### src/rtl/alu_share_arbiter.sv
// Round-robin arbiter that lets two execution FSMs share one vector ALU.
// It captures requests, issues one ALU operation at a time and routes the results back to the owner.
module alu_share_arbiter #(
    parameter int WIDTH    = 32,
    parameter int OP_WIDTH = 16
) (
    input  logic                  Clock,
    input  logic                  Reset,
    input  logic                  iReq0,
    input  logic                  iReq1,
    input  logic [OP_WIDTH-1:0]   iOp0,
    input  logic [OP_WIDTH-1:0]   iOp1,
    input  logic [6*WIDTH-1:0]    iOperands0,
    input  logic [6*WIDTH-1:0]    iOperands1,
    output logic                  oALUTrigger,
    output logic [OP_WIDTH-1:0]   oALUOperation,
    output logic [6*WIDTH-1:0]    oALUOperands,
    input  logic                  iALUOutputReady,
    input  logic [3*WIDTH-1:0]    iALUResult,
    input  logic                  iALUBranchTaken,
    input  logic                  iALUBranchNotTaken,
    output logic [3*WIDTH-1:0]    oResult,
    output logic                  oBranchTaken,
    output logic                  oBranchNotTaken,
    output logic                  oDone0,
    output logic                  oDone1,
    output logic                  oBusy0,
    output logic                  oBusy1,
    output logic                  oError
);

    typedef enum logic [1:0] {
        IDLE  = 2'd0,
        ISSUE = 2'd1,
        WAIT  = 2'd2
    } state_t;

    state_t state;
    state_t state_next;

    logic                pending0;
    logic                pending1;
    logic [OP_WIDTH-1:0] op0;
    logic [OP_WIDTH-1:0] op1;
    logic [6*WIDTH-1:0]  operands0;
    logic [6*WIDTH-1:0]  operands1;
    logic                prio;
    logic                owner;
    logic                grant;
    logic                winner;
    logic                complete;
    logic                in_flight0;
    logic                in_flight1;
    logic                accept0;
    logic                accept1;
    logic                protocol_error;

    assign in_flight0 = (state != IDLE) && !owner;
    assign in_flight1 = (state != IDLE) && owner;

    // A request landing on the oDone cycle is accepted, so the done pulse is not part of "occupied".
    assign accept0 = iReq0 && !pending0 && !in_flight0;
    assign accept1 = iReq1 && !pending1 && !in_flight1;

    assign protocol_error = (iReq0 && !accept0) || (iReq1 && !accept1) ||
                            (iALUOutputReady && (state != WAIT));

    assign oBusy0 = pending0 | in_flight0 | oDone0;
    assign oBusy1 = pending1 | in_flight1 | oDone1;

    always_ff @(posedge Clock) begin
        if (Reset) begin
            state <= IDLE;
        end else begin
            state <= state_next;
        end
    end

    always_comb begin
        state_next  = state;
        grant       = 1'b0;
        winner      = 1'b0;
        complete    = 1'b0;
        oALUTrigger = 1'b0;
        unique case (state)
            IDLE: begin
                if (pending0 || pending1) begin
                    grant      = 1'b1;
                    winner     = (pending0 && pending1) ? prio : pending1;
                    state_next = ISSUE;
                end
            end
            ISSUE: begin
                oALUTrigger = 1'b1;
                state_next  = WAIT;
            end
            WAIT: begin
                if (iALUOutputReady) begin
                    complete   = 1'b1;
                    state_next = IDLE;
                end
            end
            default: state_next = IDLE;
        endcase
    end

    always_ff @(posedge Clock) begin
        if (Reset) begin
            pending0        <= 1'b0;
            pending1        <= 1'b0;
            op0             <= '0;
            op1             <= '0;
            operands0       <= '0;
            operands1       <= '0;
            prio            <= 1'b0;
            owner           <= 1'b0;
            oALUOperation   <= '0;
            oALUOperands    <= '0;
            oResult         <= '0;
            oBranchTaken    <= 1'b0;
            oBranchNotTaken <= 1'b0;
            oDone0          <= 1'b0;
            oDone1          <= 1'b0;
            oError          <= 1'b0;
        end else begin
            oDone0 <= 1'b0;
            oDone1 <= 1'b0;

            if (accept0) begin
                pending0  <= 1'b1;
                op0       <= iOp0;
                operands0 <= iOperands0;
            end
            if (accept1) begin
                pending1  <= 1'b1;
                op1       <= iOp1;
                operands1 <= iOperands1;
            end

            // A grant only ever clears a set pending flag, so it never collides with a same-slot accept.
            if (grant) begin
                owner <= winner;
                if (winner) begin
                    oALUOperation <= op1;
                    oALUOperands  <= operands1;
                    pending1      <= 1'b0;
                end else begin
                    oALUOperation <= op0;
                    oALUOperands  <= operands0;
                    pending0      <= 1'b0;
                end
            end

            if (complete) begin
                oResult         <= iALUResult;
                oBranchTaken    <= iALUBranchTaken;
                oBranchNotTaken <= iALUBranchNotTaken;
                oDone0          <= !owner;
                oDone1          <= owner;
                prio            <= ~owner;
            end

            if (protocol_error) begin
                oError <= 1'b1;
            end
        end
    end

endmodule

### config.mk
export PLATFORM = asap7
export DESIGN_NAME = alu_share_arbiter
export DESIGN_NICKNAME = d
export VERILOG_FILES = /design/src/rtl/alu_share_arbiter.sv
export SDC_FILE = /design/constraint.sdc
export NUM_CORES = 2
export LEC_CHECK = 0
export ABC_AREA = 1
export BUFFER_PORTS_ARGS = -buffer_cell BUFx2_ASAP7_75t_R
export CAP_MARGIN = 20
export CELL_PAD_IN_SITES_DETAIL_PLACEMENT = 2
export CELL_PAD_IN_SITES_GLOBAL_PLACEMENT = 2
export CORE_AREA = 1.5 1.5 42.3 42.5
export CORNER = BC
export CTS_CLUSTER_DIAMETER = 8
export CTS_CLUSTER_SIZE = 24
export DETAILED_ROUTE_END_ITERATION = 8
export DIE_AREA = 0 0 43.8 44
export PLACE_DENSITY_LB_ADDON = 0.25
export SLEW_MARGIN = 10
export SYNTH_ARGS = -nofsm -noshare
export SYNTH_HDL_FRONTEND = slang
export SYNTH_SLANG_ARGS = --single-unit
export TNS_END_PERCENT = 10
### constraint.sdc
# times in ps, capacitances in fF
create_clock -name Clock -period 195 [get_ports Clock]
set_clock_uncertainty 5 [all_clocks]
set_input_delay 39 -clock Clock [delete_from_list [all_inputs] [get_ports Clock]]
set_output_delay 39 -clock Clock [all_outputs]
set_load 2 [all_outputs]
======== After elaboration in Yosys (flattened, before gate mapping) ========
Index checks and enable logic that the tools add are counted.
word-level totals
  bits in registers ....................... 731
  output and inout bits ................... 312
  logic and storage cells ................. 71
operators by class
  eq/ne operators ......................... 5
  mux-type cells .......................... 19
  bitwise gates (word level) .............. 6
  reduce and logical (&&, ||, !) cells .... 24
operators by type and width
  operator                                                                number
  192-bit two-way mux                                                     1
  16-bit two-way mux                                                      1
  1-bit two-way mux                                                       14
  1-bit logical AND                                                       10
  1-bit logical NOT                                                       7
  2-bit != test (second input constant)                                   3
  2-bit case mux with 3 select lines                                      1
  2-bit two-way mux                                                       2
  1-bit OR                                                                4
  1-bit logical OR                                                        3
  2-bit by 1-bit equality test with 1-bit output (second input constant)  1
  2-bit equality test (second input constant)                             1
  2-bit logical NOT                                                       1
  1-bit NOT                                                               2
  2-bit AND reduction                                                     1
  2-bit nonzero test                                                      1
  2-bit OR reduction                                                      1

======== Depth between registers and ports, before layout ========
  depth in word-level cells ............... 8
  mapped depth ............................ 9

======== Worst setup path after synthesis ========
No wires, ideal clock.
  path kind ............................... register -> output
  start ................................... reg state[1]
  end ..................................... out oBusy0
  arrival ................................. 154.2 ps
  required time ........................... 151.0 ps
  path slack .............................. -3.2 ps
  stages on the path, launching flop included .. 7
  cells stage by stage .................... DFFHQNx1 -> BUFx3 -> NAND2x1 -> AOI21x1 -> BUFx2 -> BUFx2 -> NAND2x1
between the ends
  longest elaborated chain between the ends .. 4
RTL lines
  element                 RTL line  source
  start, declared         38        state_t state;
  start signal, assigned  75        state <= state_next;
  2-bit nonzero test      58        assign in_flight0 = (state != IDLE) && !owner;
  1-bit logical AND       58
  1-bit OR (2 in a row)   68        assign oBusy0 = pending0 | in_flight0 | oDone0;
  end, declared           27        output logic oBusy0,
No other way between the ends.

======== Worst setup path in the final report ========
Ends and elaborated chain as after synthesis.

==> metrics.md <==
| Metric | Value |
|---|---|
| H-tree level count | `3` |
| Layout fillers | `10,845` |
| Latest clock arrival within the worst-skew pair | `84 ps` |
| CTS clock-pin slew for the worst setup and hold paths | `32 ps` |
| Largest net degree at the start of global routing | `49` |
| Worst hold slack | `0.3522 ps` |
| GR Util All Layers | `0.1218` |
| Yosys cell types | `18` |
| Clock Root Buffer | `BUFx8` |
| Die footprint | `1927 sq um` |
| Synth cell count leaders | `834 x INVx1, 731 x DFFHQNx1, 630 x OAI21x1, 628 x NOR2x1, 411 x NOR3x1` |
| Seq/Total Area, Yosys | `0.3909` |
| Dpl cells | `5,289` |
| Core region area | `1662 sq um` |
| Area growth, synth to finish | `49.40%` |
| Worst-Margin Slew | `287.3 ps` |
| Final max-slew violation count | `0` |
| Crit path buf inv count | `3` |
| Diode count | `0` |
| Routed wl M4 | `2176 um` |
| Routability Congestion | `0.5689` |
| Initial Util | `0.3281` |
| Dpl hpwl | `13,420 um` |
| DRT Pass-1 Iters | `4` |
| Maximum clock insertion buffer count | `3` |
| Worst path top cell family by delay | `buffers and inverters` |
| Row count | `151` |
| Run status | `complete, but fails checks` |
| Non-Filler Instances | `7,228` |
| Critical Path Sink Type | `output port` |
| Failing checks | `negative setup slack` |
| Iteration-0 DRC Markers | `532` |
| Synth area leaders | `DFFHQNx1 39%, OAI21x1 13%, NOR3x1 12%` |
| RSZ-0062 raised after global routing | `true` |
| Max Freq | `4101 MHz` |
| Worst setup path category | `flip-flop to output port` |
| Primary FF master, synth | `DFFHQNx1` |
| Register area | `213.2 sq um` |
| Fraction of layout cells with a size suffix above 1 | `0.4766` |
| Slew HR | `0.1020` |
| Worst EP required | `151 ps` |
| Min Clock Period, post-route | `243.8 ps` |
| Top-count cell post-synth | `INVx1` |
| IO Port Bufs | `830` |
| Critical-path cell list | `BUFx3 > NAND2x2 > AOI21x1 > BUFx6f > NAND2x2 > BUFx3` |
| Area share of the largest cell type after synthesis | `0.3909` |
| Critical Path Start Type | `flip-flop` |
| Setup violators final | `713` |
| Critical Path AT | `200 ps` |
| Post-Syn Area | `545.4 sq um` |
| Dpl cell area | `628.6 sq um` |
| Peak supply drop | `0.01008 V` |
| Syn. warnings | `1` |
| Die width | `43.80 um` |
| Net Count, Synth | `4,622` |
| Die Span Y | `44 um` |
| Synth Instances | `4,103` |
| Util after Layout | `0.4902` |
| Routed wire length | `25,570 um` |
| Total CTS buffers | `70` |
| CTS tree | `built` |
| I/O pin count | `831` |
| Max cap viols | `0` |
| Tcrit/Tclk final | `1.250` |
| TritonCTS sink count | `731` |
| Sw power | `9646 uW` |
| Congestion Overflow GR | `0` |
| CP max-delay cell | `DFFHQNx1` |
| Multi-input combinational cell area | `273.4 sq um` |
| Pwr dens | `30,580 nW/um^2` |
| Wire length per cell | `3.537 um` |
| # DRC | `0` |
| First-pass GRT wire length | `28,840 um` |
| P_int | `15,270 uW` |
| DRT M2 WL | `8439 um` |
| M3 Routed Length | `13,780 um` |
| FFs w/ async S/R, synth | `0` |
| Critical Path Fanout Max | `2` |
| Final hold vios | `0` |
| Combinational power share | `0.421` |
| Vias per inst | `6.980` |
| Min-Delay Path Class | `input pin to flip-flop` |
| Clock share of power | `0.273` |
| Setup WS post-layout | `-48.84 ps` |
| Sequential power share | `0.306` |
| Nets@finish | `7,314` |
| Yosys reg bits | `731` |
| Top cell type by total area after synthesis | `DFFHQNx1` |
| LEAKAGE | `0.4875 uW` |
| Cell area after layout | `814.8 sq um` |
| Vias in the first global route | `44,432` |
| DR vias | `50,448` |
| Sw frac | `0.3871` |
| Design Power | `24,920 uW` |
| Post-route ant nets | `0` |
| Mean Syn Cell Area | `0.1329 sq um` |
| CP peak stage delay | `38 ps` |
path summary, 6_finish.rpt:
kind / start / endpoint / slack [ps] / depth (start not counted)
setup reg to reg: state[1] / operands0[57] / -31 / 11
hold reg to reg: oResult[11] / oResult[11] / 32 / 1
hold / removal: iALUResult[79] / oResult[79] / 0.4 / 7
setup / recovery: state[1] / oBusy0 / -49 / 6
metrics by stage:
| stage | TNS, ps | setup WS [ps] |
|---|---|---|
| final | -7421 | -48.84 |
| after floorplan | 0 | 2.053 |
| after CTS | -3662 | -62.76 |
| after global placement | -1068 | -11.69 |
| after detailed placement | -1367 | -12.79 |
| after global routing | -14977 | -60.94 |
tightest hold or removal path, delay by kind of cell:
family / cells / cell delay (ps)
AOI/OAI and AO/OA: 1 / 5
buffers and inverters: 6 / 64
registers in the layout, summed over array words and instances, names as in the netlist:
register / count
oALUOperands: 192
oALUOperation: 16
oBranchNotTaken: 1
oBranchTaken: 1
oDone0: 1
oDone1: 1
oError: 1
oResult: 96
op0: 16
op1: 16
operands0: 192
operands1: 192
owner: 1
pending0: 1
pending1: 1
prio: 1
state: 2
kinds of logic (layout without fill, tap and decap cells):
| family | Yosys count | after routing | share of synthesized area |
|---|---|---|---|
| buf+inv | 1158 | 3905 | 0.1152 |
| simple gates | 1263 | 1263 | 0.2854 |
| compound gates | 951 | 951 | 0.2085 |
| flops | 731 | 731 | 0.3909 |
power groups by stage:
stage / registers [uW] / logic (uW) / clock network, uW
3_3_place_gp: 7640 / 8320 / 0
5_1_grt: 7650 / 10800 / 7000
6_report: 7630 / 10500 / 6800
2_1_floorplan: 7620 / 6090 / 0
4_1_cts: 7550 / 9350 / 6780
3_5_place_dp: 7650 / 8350 / 0
cell usage in the layout (no fill, tap or decap), types with 64 or more instances in the layout:
cell         n
AOI21x1    219
BUFx16f     64
BUFx2     2257
BUFx3      425
BUFx6f     215
DFFHQNx1   729
INVx1      682
INVx2      148
NAND3x1    189
NOR2x1     624
NOR3x1     404
OAI21x1    630
OAI22x1     99
routing by layer:
metal,track usage,share of wire
M7,0,0
M5,0.03248,0.046
M6,0,0
M4,0.03828,0.085
M2,0.2614,0.33
M3,0.2587,0.54
repair_timing:
item	4_1_cts	5_1_grt
endpoints found under the setup margin	626	1018
hold buffers	1093	628
resized for setup	527	103
gates cloned	0	14
setup buffers	46	33
hold endpoints to repair	518	511
pin swaps	1	24
cell type report:
class / count / area share
clock buffers: 93 / 0.03146
clock inverters: 34 / 0.009878
inverters: 835 / 0.04771
multi-input cells: 2214 / 0.3356
flip-flops and latches: 731 / 0.2617
well taps: 378 / 0.01353
repair buffers: 2943 / 0.3002
(Power assumes the default switching activity.)
